--- src/rtl/uart_rx_fifo.sv ---
`default_nettype none
// +-----------------------------------------------------------------------------+
// | Module   : uart_rx_fifo                                                     |
// | Purpose  : oversampling 8N1 UART receiver with majority vote, break/glitch  |
// |            handling and a show-ahead byte FIFO popped by ready/ack.         |
// | Options  : UART_RX_PARITY_EN adds an even-parity bit before the stop bit.   |
// | Revision : 1.0  initial release                                             |
// +-----------------------------------------------------------------------------+
module uart_rx_fifo #(
    parameter int BIT_PERIOD = 1250,
    parameter int DEPTH      = 8
) (
    input  logic                     clk,
    input  logic                     rst,
    input  logic                     rx_pin_i,
    input  logic                     ack_i,
    output logic [7:0]               data_o,
    output logic                     ready_o,
    output logic [$clog2(DEPTH):0]   count_o,
    output logic                     frame_err_o,
    output logic                     overflow_o,
    output logic                     parity_err_o
);
    localparam int c_TW = $clog2(BIT_PERIOD);
    localparam int c_AW = $clog2(DEPTH);

    localparam logic [c_TW-1:0] c_HALF = c_TW'(BIT_PERIOD / 2);
    localparam logic [c_TW-1:0] c_LAST = c_TW'(BIT_PERIOD - 1);
    localparam logic [c_AW:0]   c_FULL = (c_AW + 1)'(DEPTH);

    localparam logic [2:0] c_IDLE   = 3'd0;
    localparam logic [2:0] c_START  = 3'd1;
    localparam logic [2:0] c_DATA   = 3'd2;
    localparam logic [2:0] c_PARITY = 3'd3;
    localparam logic [2:0] c_STOP   = 3'd4;
    localparam logic [2:0] c_BREAK  = 3'd5;

    logic [1:0]      sync_q;
    logic [2:0]      hist_q;
    logic [1:0]      warm_q;
    logic            armed_q;
    logic [2:0]      state_q, state_d;
    logic [c_TW-1:0] timer_q, timer_d;
    logic [2:0]      bit_idx_q, bit_idx_d;
    logic [7:0]      shift_q, shift_d;
    logic            push_q, push_d;
    logic            frame_err_q, frame_err_d;
    logic            overflow_q;
    logic [c_AW-1:0] wr_ptr_q, rd_ptr_q;
    logic [c_AW:0]   count_q;
    logic [7:0]      mem_q [DEPTH];

    logic w_line, w_maj, w_fall, w_tick, w_par_ok, w_pop, w_push_ok;

    assign w_line = sync_q[1];
    assign w_maj  = (hist_q[0] & hist_q[1]) | (hist_q[0] & hist_q[2]) | (hist_q[1] & hist_q[2]);
    // The reset value of the sync chain is not a real observation of the line,
    // so a falling edge only counts once a genuine high has been seen.
    assign w_fall = armed_q & hist_q[1] & ~hist_q[0];
    assign w_tick = (timer_q == c_LAST);

`ifdef UART_RX_PARITY_EN
    logic par_q, par_d;
    logic parity_err_q, parity_err_d;
    assign w_par_ok     = ((^shift_q) == par_q);
    assign parity_err_o = parity_err_q;
`else
    assign w_par_ok     = 1'b1;
    assign parity_err_o = 1'b0;
`endif

    always_comb begin
        state_d     = state_q;
        timer_d     = timer_q;
        bit_idx_d   = bit_idx_q;
        shift_d     = shift_q;
        push_d      = 1'b0;
        frame_err_d = 1'b0;
`ifdef UART_RX_PARITY_EN
        par_d        = par_q;
        parity_err_d = 1'b0;
`endif
        case (state_q)
            c_IDLE: begin
                timer_d = '0;
                if (w_fall) state_d = c_START;
            end
            c_START: begin
                timer_d = timer_q + 1'b1;
                if (timer_q == c_HALF) begin
                    timer_d   = '0;
                    bit_idx_d = '0;
                    state_d   = w_maj ? c_IDLE : c_DATA;
                end
            end
            c_DATA: begin
                timer_d = w_tick ? '0 : timer_q + 1'b1;
                if (w_tick) begin
                    shift_d   = {w_maj, shift_q[7:1]};
                    bit_idx_d = bit_idx_q + 1'b1;
`ifdef UART_RX_PARITY_EN
                    if (bit_idx_q == 3'd7) state_d = c_PARITY;
`else
                    if (bit_idx_q == 3'd7) state_d = c_STOP;
`endif
                end
            end
`ifdef UART_RX_PARITY_EN
            c_PARITY: begin
                timer_d = w_tick ? '0 : timer_q + 1'b1;
                if (w_tick) begin
                    par_d   = w_maj;
                    state_d = c_STOP;
                end
            end
`endif
            c_STOP: begin
                timer_d = w_tick ? '0 : timer_q + 1'b1;
                if (w_tick) begin
                    if (w_maj) begin
                        state_d = c_IDLE;
                        if (w_par_ok) push_d = 1'b1;
`ifdef UART_RX_PARITY_EN
                        else parity_err_d = 1'b1;
`endif
                    end else begin
                        frame_err_d = 1'b1;
                        state_d     = c_BREAK;
                    end
                end
            end
            c_BREAK: begin
                timer_d = '0;
                if (w_line) state_d = c_IDLE;
            end
            default: state_d = c_IDLE;
        endcase
    end

    always_ff @(posedge clk or posedge rst) begin
        if (rst) begin
            sync_q      <= 2'b11;
            hist_q      <= 3'b111;
            warm_q      <= 2'd0;
            armed_q     <= 1'b0;
            state_q     <= c_IDLE;
            timer_q     <= '0;
            bit_idx_q   <= '0;
            shift_q     <= '0;
            push_q      <= 1'b0;
            frame_err_q <= 1'b0;
`ifdef UART_RX_PARITY_EN
            par_q        <= 1'b0;
            parity_err_q <= 1'b0;
`endif
        end else begin
            sync_q      <= {sync_q[0], rx_pin_i};
            hist_q      <= {hist_q[1:0], sync_q[1]};
            warm_q      <= (warm_q == 2'd3) ? warm_q : warm_q + 1'b1;
            armed_q     <= armed_q | ((warm_q == 2'd3) & hist_q[0]);
            state_q     <= state_d;
            timer_q     <= timer_d;
            bit_idx_q   <= bit_idx_d;
            shift_q     <= shift_d;
            push_q      <= push_d;
            frame_err_q <= frame_err_d;
`ifdef UART_RX_PARITY_EN
            par_q        <= par_d;
            parity_err_q <= parity_err_d;
`endif
        end
    end

    // A full FIFO still takes the byte when the head is popped in the same cycle.
    assign w_pop     = ack_i & (count_q != '0);
    assign w_push_ok = push_q & ((count_q != c_FULL) | w_pop);

    always_ff @(posedge clk) begin
        if (w_push_ok) mem_q[wr_ptr_q] <= shift_q;
    end

    always_ff @(posedge clk or posedge rst) begin
        if (rst) begin
            wr_ptr_q   <= '0;
            rd_ptr_q   <= '0;
            count_q    <= '0;
            overflow_q <= 1'b0;
        end else begin
            overflow_q <= push_q & ~w_push_ok;
            if (w_push_ok) wr_ptr_q <= wr_ptr_q + 1'b1;
            if (w_pop)     rd_ptr_q <= rd_ptr_q + 1'b1;
            if (w_push_ok & ~w_pop)      count_q <= count_q + 1'b1;
            else if (~w_push_ok & w_pop) count_q <= count_q - 1'b1;
        end
    end

    assign ready_o     = (count_q != '0);
    assign data_o      = ready_o ? mem_q[rd_ptr_q] : 8'h00;
    assign count_o     = count_q;
    assign frame_err_o = frame_err_q;
    assign overflow_o  = overflow_q;

endmodule
`default_nettype wire

--- config.mk ---
export PLATFORM = ihp-sg13g2
export DESIGN_NAME = uart_rx_fifo
export DESIGN_NICKNAME = d
export VERILOG_FILES = /design/src/rtl/uart_rx_fifo.sv
export SDC_FILE = /design/constraint.sdc
export NUM_CORES = 1
export LEC_CHECK = 0
export BUFFER_PORTS_ARGS = -buffer_cell sg13g2_buf_2
export CORE_UTILIZATION = 61
export CTS_BUF_LIST = sg13g2_buf_16
export DETAILED_ROUTE_END_ITERATION = 10
export MAX_ROUTING_LAYER = Metal4
export PLACE_DENSITY = 0.82
export SLEW_MARGIN = 20
export SYNTH_ARGS = -nofsm -noshare
export SYNTH_HDL_FRONTEND = slang
export SYNTH_SLANG_ARGS = --single-unit
--- constraint.sdc ---
create_clock -name clk -period 2 [get_ports clk]
set_clock_uncertainty 0.2 [all_clocks]
set_input_delay 0.4 -clock clk [delete_from_list [all_inputs] [get_ports clk]]
set_output_delay 0.4 -clock clk [all_outputs]
set_load 0.005 [all_outputs]
==> impl_metrics.tcl, run 1 <==
set metrics [dict create \
    outcome "complete, but fails checks" \
    violations "negative hold slack, max-fanout violations" \
    regArea_um2 5389 \
    cts_tree "built" \
    r2r_start "count_o[0]" \
    setup_slack_ns 0.1755 \
    placed_cell_area_um2 10330 \
    critPathMaxFanout 7 \
    worst_setup_path_start_kind "flop" \
    finalSetupTns_ns 0 \
    hold_violations 1 \
    postLayoutCoreUtil_pct 70.58 \
    final_cell_mix "dfrbpq_1, mux2_1, tiehi, buf_1, nand2_1" \
    gp_congestion 0.5676 \
    cts-buffers-inserted 17 \
    setup_viol 0 \
    drv_fanout 1 \
    grt_first_pass_wirelength_mm 24.48 \
    place_inst 530 \
    firstDrtPassIters 4 \
    ir_worst_vdd_uv 8670 \
    grt_start_max_net_pins 17 \
    p_sw_share_pct 18.41 \
    yosys_warnings 1 \
    hp-start "sync_q[0]" \
    cts-htree-levels 4 \
    slowest_delay_ns 0.34 \
    fmax_mhz 548.1 \
    ys_seq_area_share_pct 54.98 \
    postLayoutCellArea_um2 11120 \
    synth.top_cell.area_share_pct 54.98 \
    maxSlewViolCount 0 \
    routed_via_density 6.454 \
    path_buf_inv 2 \
    pre_cts_ws_ns 0.2382 \
    switchingPower_mw 1.109 \
    timing.hold.ws_ns -0.002215 \
    worst_slew_margin_rel_pct 78.42 \
    clk_latency_ns 0.21 \
    wl_metal2_mm 8.552 \
    dieArea_um2 26170 \
    overflow 0 \
    clkPwrFrac_pct 30.3 \
    synth_seq_cells 110 \
    well_tap_count 0 \
    hp-class "reg -> reg" \
    start_util_pct 62.24 \
    clock-sinks 110 \
    cp_top_family "flip-flops" \
    wl_per_cell_um 27.79 \
    port_buffers 18 \
    crit_type "reg -> out" \
    layout-drive-gt1-share_pct 9.107 \
    cp_slowest_cell "dfrbpq_1" \
    cts-root-buf "buf_16" \
    globalRouteTotalUtil_pct 11.38 \
    wl_metal4_um 487 \
    yosysTopAreaCell "dfrbpq_1" \
    worst_pin_slew_ns 0.5411 \
    pwr-share-comb_pct 16.0 \
    die_w_um 161.8 \
    cap_violations 0 \
    period_needed_ns 1.825 \
    rsz0062_at_grt "false" \
    cts_setup_buffers 0 \
    multi_input_area_um2 3923 \
    finalNonFillerCells 549 \
    final_common_cell "dfrbpq_1" \
    wirelength_mm 15.26 \
    ios 20 \
    syn2layout_area_growth_pct 13.40 \
    ant_nets 0 \
    synth_cell_types 37 \
    rrSetupSlack_ns 0.26 \
    dp_hpwl_mm 10.82 \
    crit_required_ns 1.40 \
    grt_pass1_vias 3721 \
    p_leak_nw 366.5 \
    synthTopCellsByArea "dfrbpq_1, mux2_1, mux4_1" \
    synth_cells 452 \
    num_rows 33 \
    drt_iter0_markers 276 \
    die_h_um 161.8 \
    critPathArrivalTime_ns 1.22 \
    crit_path_end_kind "output port" \
    drcViolationCount 0 \
    n_fill_cell 660 \
    cts_buffer_depth 2 \
    cts_resized 0 \
    antennaDiodeCount 0 \
    p_int_mw 4.914 \
    pwr-share-seq_pct 53.7 \
    syn_area_um2 9801 \
    vias 3543 \
    power.density_nw_per_um2 542.0 \
    avgSynthCellArea_um2 21.68 \
    core-area_um2 15750 \
    nets 553 \
    worstPathCellList "buf_8 > mux4_1 > nand2b_1 > a21oi_1 > buf_2" \
    clk_transition_reported_paths_ns 0.02 \
    period_share_pct 91.23 \
    hold_buffers 0 \
    antenna_found_initial 0 \
    wl_metal3_mm 6.217 \
    timing.critical_path.from "rd_ptr_q[0]" \
]
-- area by class of cell --
class / instances / area share, %
sequential: 110 / 48.48
multi-input combinational: 286 / 35.29
tie: 65 / 4.244
clock buffer: 17 / 6.938
timing repair buffer: 55 / 4.212
inverter: 14 / 0.7346
clock inverter: 2 / 0.09794
-- metrics by stage --
stage	hold slack, ns	total power [mW]
after global routing	0.007450	6.208
after floorplan	-0.01642	4.063
after CTS	0.003185	6.048
after global placement	-0.009334	4.184
after detailed placement	-0.01066	4.212
final	-0.002215	6.024
-- cells in the mapped netlist --
cell type / count
xnor2_1: 7
or2_1: 5
nand3b_1: 4
and3_1: 6
buf_4: 4
nor3_2: 1
buf_1: 19
inv_4: 1
and4_1: 2
nand2_1: 29
nand2b_1: 16
mux4_1: 16
o21ai_1: 17
nor4_2: 5
nand2_2: 1
nand4_1: 5
nor3_1: 4
a21oi_2: 2
nand2b_2: 1
nand3_1: 9
xor2_1: 7
buf_8: 3
buf_2: 14
nor2b_1: 7
nor2_1: 19
a221oi_1: 2
or4_1: 1
and2_1: 4
mux2_1: 75
inv_1: 13
a21o_1: 4
tiehi: 1
a22oi_1: 6
dfrbpq_1: 110
tielo: 1
nor4_1: 4
a21oi_1: 27
-- state kept, by name (all words and copies together), names as in the netlist --
name         count
wr_ptr_q         3
warm_q           2
overflow_o       1
shift_q          8
timer_q         11
hist_q           3
bit_idx_q        3
sync_q           2
state_q          3
frame_err_o      1
rd_ptr_q         3
armed_q          1
count_o          4
mem_q           64
push_q           1
-- path summary, 6_finish.rpt --
check                              end  cells past startpoint
hold / removal               sync_q[1]                      0
max in group asynchronous   shift_q[6]                      4
min in group asynchronous   timer_q[7]                      2
hold reg to reg              sync_q[1]                      0
setup reg to reg           mem_q[6][3]                      5
setup / recovery             data_o[5]                      5
-- layer usage --
| metal | global-route usage (%) | vias to the layer above | share of wire (%) |
|---|---|---|---|
| Metal1 | - | 1824 | - |
| Metal3 | 11.97 | 105 | 41 |
| Metal2 | 21.90 | 1614 | 56 |
| Metal5 | - | - | 0 |
| Metal4 | 0.1042 | 0 | 3.2 |
-- power groups by stage --
| stage | sequential (mW) | combinational, mW | clock [mW] |
|---|---|---|---|
| final | 3.23 | 0.963 | 1.83 |
| after global routing | 3.24 | 1.03 | 1.93 |
| after CTS | 3.23 | 0.961 | 1.86 |
| after detailed placement | 3.26 | 0.955 | 0 |
| after global placement | 3.25 | 0.935 | 0 |
| after floorplan | 3.16 | 0.906 | 0 |
-- logic make-up after synthesis --
family | synth area share, %
buf+inv | 4.850
compound gates | 5.848
flops | 54.98
xor+xnor | 2.073
mux | 20.10
simple gates | 12.00
other cells | 0.1481
No activity file was read; power rests on OpenSTA's default activity.
==> inputs of run 2 (changes only) <==
Settings changed: HOLD_SLACK_MARGIN from default to 0.12.
==> run 2 against run 1 <==
  * Via count up 2.1%
  * Power up 0.28%
  * Combinational power is 1% higher
  * Worst setup slack worse by 0.024 ns
  * The flow finishes with violations (max-fanout violations)
  * First-iteration DRC count up 6.9%
  * Final area grew 2.4%
  * Final cell count rose by 2.9%
  * Worst hold slack improved by 0.12 ns
  * Sequential power about the same
==> impl_metrics.tcl, run 2 (same netlist as run 1, synthesis figures left out) <==
set metrics [dict create \
    timing.hold.ws_ns 0.1181 \
    well_tap_count 0 \
    globalRouteTotalUtil_pct 11.76 \
    maxSlewViolCount 0 \
    cp_top_family "flip-flops" \
    start_util_pct 62.24 \
    wl_metal2_mm 9.034 \
    crit_cells 5 \
    firstDrtPassIters 4 \
    ant_nets 0 \
    critPathMaxFanout 7 \
    dieArea_um2 26170 \
    period_needed_ns 1.849 \
    grt_pass1_vias 3817 \
    grt_first_pass_wirelength_mm 25.29 \
    cts-buffers-inserted 17 \
    p_leak_nw 355.5 \
    final_cell_mix "dfrbpq_1, mux2_1, tiehi, buf_1, nand2_1" \
    overflow 0 \
    hold_violations 0 \
    clock-sinks 110 \
    rsz0062_at_grt "false" \
    finalSetupTns_ns 0 \
    largest_reg_flops 64 \
    pre_cts_ws_ns 0.2382 \
    num_rows 33 \
    setup_slack_ns 0.1510 \
    hp-class "reg -> reg" \
    crit_path_end_kind "output port" \
    crit_type "reg -> out" \
    worst_slew_margin_rel_pct 78.28 \
    cp_slowest_cell "dfrbpq_1" \
    antennaDiodeCount 0 \
    reg_top3 "mem_q x64, timer_q x11, shift_q x8" \
    n_fill_cell 644 \
    switchingPower_mw 1.120 \
    worst_setup_path_start_kind "flop" \
    drt_iter0_markers 295 \
    port_buffers 18 \
    final_common_cell "dfrbpq_1" \
    cap_violations 0 \
    cts-htree-levels 4 \
    wl_metal4_um 423 \
    worst_pin_slew_ns 0.5447 \
    path_buf_inv 2 \
    cts_buffer_depth 2 \
    wl_per_cell_um 28.08 \
    slowest_delay_ns 0.34 \
    cts_tree "built" \
    drcViolationCount 0 \
    wirelength_mm 15.87 \
    syn2layout_area_growth_pct 16.07 \
    clk_transition_reported_paths_ns 0.03 \
    critPathArrivalTime_ns 1.25 \
    ios 20 \
    fmax_mhz 540.8 \
    wl_metal3_mm 6.408 \
    p_int_mw 4.921 \
    worstPathCellList "buf_8 > mux4_1 > nand2b_1 > a21oi_1 > buf_2" \
    antenna_found_initial 0 \
    core-area_um2 15750 \
    crit_required_ns 1.40 \
    min_path_cells 1 \
    grt_start_max_net_pins 17 \
    reg2regPathDepth 5 \
    ir_worst_vdd_uv 8685 \
    die_h_um 161.8 \
    die_w_um 161.8 \
    violations "max-fanout violations" \
    power.density_nw_per_um2 531.0 \
    cts-root-buf "buf_16" \
    clkPwrFrac_pct 30.3 \
    outcome "complete, but fails checks" \
    nets 569 \
    p_sw_share_pct 18.54 \
    routed_via_density 6.405 \
    clk_latency_ns 0.22 \
    drv_fanout 1 \
    period_share_pct 92.45 \
    pwr-share-comb_pct 16.2 \
    setup_viol 0 \
    cts_resized 0 \
    pwr-share-seq_pct 53.5 \
    power.total_mw 6.041 \
    regMostFlops "mem_q" \
    dp_hpwl_mm 10.82 \
    gp_congestion 0.5676 \
    vias 3619 \
    layout-drive-gt1-share_pct 8.850 \
]
-- run 2: cell type report --
class	instances	area (um^2)	area share [%]
Timing Repair Buffer	71	729.4	6.411
Clock buffer	17	771.1	6.778
Clock inverter	2	10.89	0.09569
Sequential cell	110	5389	47.37
Tie cell	65	471.7	4.147
Multi-Input combinational cell	286	3923	34.48
Inverter	14	81.65	0.7177
-- run 2: power groups by stage --
| stage | clock, mW | sequential, mW | combinational (mW) |
|---|---|---|---|
| 3_3_place_gp | 0 | 3.25 | 0.935 |
| 4_1_cts | 1.86 | 3.23 | 0.968 |
| 5_1_grt | 1.93 | 3.24 | 1.04 |
| 3_5_place_dp | 0 | 3.26 | 0.955 |
| 2_1_floorplan | 0 | 3.16 | 0.906 |
| 6_report | 1.83 | 3.23 | 0.977 |
-- run 2: final timing paths --
kind / startpoint / end / slack [ns]
setup reg to reg: count_o[0] / mem_q[6][3] / 0.25
min in group asynchronous: rst / timer_q[7] / 0.30
setup / recovery: rd_ptr_q[0] / data_o[5] / 0.15
hold / removal: mem_q[7][6] / mem_q[7][6] / 0.12
max in group asynchronous: rst / shift_q[6] / 0.84
hold reg to reg: mem_q[7][6] / mem_q[7][6] / 0.12
-- run 2: what timing repair did --
item	4_1_cts	5_1_grt
setup buffers	0	0
hold endpoints to repair	13	0
hold buffers	16	0
endpoints found under the setup margin	0	0
-- run 2: per-layer routing --
| metal | track usage (%) | vias to the layer above | part of all wire, % |
|---|---|---|---|
| Metal1 | - | 1856 | - |
| Metal2 | 22.84 | 1672 | 57 |
| Metal3 | 12.19 | 91 | 40 |
| Metal4 | 0.1042 | 0 | 2.7 |
| Metal5 | - | - | 0 |
-- run 2: per-stage QoR --
| step | area (um^2) | util (%) | cells |
|---|---|---|---|
| floorplan | 10260 | - | 515 |
| global placement | 10330 | 65.62 | 530 |
| detailed placement | 10330 | 65.62 | 530 |
| CTS | 11380 | 72.24 | 565 |
| global route | 11380 | 72.24 | 565 |
| finish | 11380 | 72.24 | 565 |
==> inputs of run 3 (changes only) <==
Clock period 2 ns to 1.9 ns, I/O delays scaled along.
==> run 3 against run 2 <==
  * Worst hold slack worse by 0.0028 ns
  * Clock-buffer cell count unchanged
  * The run still ends with max-fanout violations unresolved
  * Non-clock buffer count is 1 lower
  * Global-route usage fell by 0.44 points
  * Final area is essentially flat
  * Sequential share of layout area is essentially flat
  * First-iteration DRC count is 19% lower
  * Core utilization is 0.058 points lower
  * Sequential cell count did not move
  * Die area is the same
  * Critical path depth is the same
  * Power up 5.5%
==> impl_metrics.tcl, run 3 (same netlist as run 1, synthesis figures left out) <==
set metrics [dict create \
    r2r_start "count_o[3]" \
    placed_cell_area_um2 10340 \
    grt_first_pass_wirelength_mm 24.68 \
    crit_type "reg -> out" \
    cp_slowest_cell "dfrbpq_1" \
    critPathMaxFanout 7 \
    drt_iter0_markers 238 \
    cap_violations 0 \
    gp_congestion 0.5562 \
    regMostFlops "mem_q" \
    drcViolationCount 0 \
    die_w_um 161.8 \
    ios 20 \
    cts_resized 0 \
    worst_setup_path_start_kind "flop" \
    wirelength_mm 15.19 \
    wl_metal4_um 388 \
    timing.critical_path.from "rd_ptr_q[0]" \
    well_tap_count 0 \
    reg_top3 "mem_q x64, timer_q x11, shift_q x8" \
    wl_metal3_mm 6.258 \
    outcome "complete, but fails checks" \
    overflow 0 \
    final_common_cell "dfrbpq_1" \
    fmax_mhz 553.0 \
    p_int_mw 5.192 \
    dp_hpwl_mm 10.85 \
    cts_buffer_depth 2 \
    nets 568 \
    port_buffers 18 \
    clk_transition_reported_paths_ns 0.03 \
    postLayoutCellArea_um2 11370 \
    maxSlewViolCount 0 \
    worst_slew_margin_rel_pct 78.90 \
    crit_required_ns 1.32 \
    finalSetupTns_ns 0 \
    cts-root-buf "buf_16" \
    p_sw_share_pct 18.54 \
    pre_cts_ws_ns 0.1554 \
    hold_buffers 15 \
    slowest_delay_ns 0.35 \
    hp-class "reg -> reg" \
    period_needed_ns 1.808 \
    path_buf_inv 2 \
    p_leak_nw 358.5 \
    firstDrtPassIters 4 \
    pwr-share-comb_pct 16.5 \
    clk_latency_ns 0.21 \
    ant_nets 0 \
    grt_pass1_vias 3737 \
    antenna_found_initial 0 \
    setup_slack_ns 0.09175 \
    wl_metal2_mm 8.540 \
    routed_via_density 6.273 \
    critPathArrivalTime_ns 1.23 \
    core-area_um2 15750 \
    num_rows 33 \
    cts_setup_buffers 0 \
    cp_top_family "flip-flops" \
    power.total_mw 6.374 \
    rsz0062_at_grt "false" \
    setup_viol 0 \
    clock-sinks 110 \
    antennaDiodeCount 0 \
    crit_path_end_kind "output port" \
    dieArea_um2 26170 \
    postLayoutCoreUtil_pct 72.19 \
    globalRouteTotalUtil_pct 11.32 \
    power.density_nw_per_um2 560.7 \
    largest_reg_flops 64 \
    grt_start_max_net_pins 17 \
    cts-htree-levels 4 \
    hold_violations 0 \
    drv_fanout 1 \
    final_cell_mix "dfrbpq_1, mux2_1, tiehi, buf_1, nand2_1" \
    start_util_pct 62.24 \
    die_h_um 161.8 \
    wl_per_cell_um 26.93 \
    worst_pin_slew_ns 0.5290 \
    vias 3538 \
    cts-buffers-inserted 17 \
    ir_worst_vdd_uv 9077 \
    clkPwrFrac_pct 30.2 \
    switchingPower_mw 1.182 \
    cts_tree "built" \
    violations "max-fanout violations" \
    syn2layout_area_growth_pct 15.98 \
    worstPathCellList "buf_8 > mux4_1 > nand2_1 > a21oi_1 > buf_2" \
    period_share_pct 95.17 \
    hp-start "mem_q[0][1]" \
    pwr-share-seq_pct 53.3 \
    layout-drive-gt1-share_pct 9.043 \
]
-- run 3: cell count changes in the layout (fill, tap and decap cells not counted) --
cell / change
buf_1: -1
buf_4: +1
dlygate4sd3_1: -1
-- run 3: power groups by stage --
stage,combinational (mW),sequential [mW],clock [mW]
2_1_floorplan,0.954,3.32,0
3_3_place_gp,1.00,3.41,0
3_5_place_dp,1.02,3.42,0
4_1_cts,1.05,3.39,1.95
5_1_grt,1.12,3.41,2.02
6_report,1.05,3.39,1.93
-- run 3: stage by stage --
stage	std cells	hold WS, ns
6_report	564	0.1153
5_1_grt	564	0.1302
4_1_cts	564	0.1211
3_5_place_dp	530	-0.009024
3_3_place_gp	530	-0.01099
2_1_floorplan	515	-0.01642
-- run 3: per-layer routing --
layer | global-route usage (%) | part of all wire (%) | up-vias
Metal4 | 0 | 2.6 | 0
Metal3 | 11.94 | 41 | 64
Metal5 | - | 0 | -
Metal1 | - | - | 1859
Metal2 | 21.83 | 56 | 1615
-- run 3: layout make-up --
cell class | count | area (um^2)
Clock buffer | 17 | 771.1
Clock inverter | 2 | 10.89
Fill cell | 632 | 4380
Inverter | 14 | 81.65
Multi-Input combinational cell | 286 | 3923
Sequential cell | 110 | 5389
Tie cell | 65 | 471.7
Timing Repair Buffer | 70 | 720.3
-- run 3: worst reg2reg max path, stage by stage (launching register included) --
cell and delay (ns):
dfrbpq_1 0.23, nand2b_1 0.11, nor4_2 0.07, nor3_1 0.18, nand3_1 0.50, mux2_1 0.24
-- run 3: path summary, 6_finish.rpt --
kind | slack [ns] | cells after the start | to
max reg2reg | 0.26 | 5 | mem_q[6][1]
max in group asynchronous | 0.75 | 4 | shift_q[7]
min reg2reg | 0.12 | 1 | mem_q[0][1]
min in group asynchronous | 0.32 | 2 | count_o[1]
min | 0.12 | 1 | mem_q[0][1]
max | 0.09 | 5 | data_o[2]
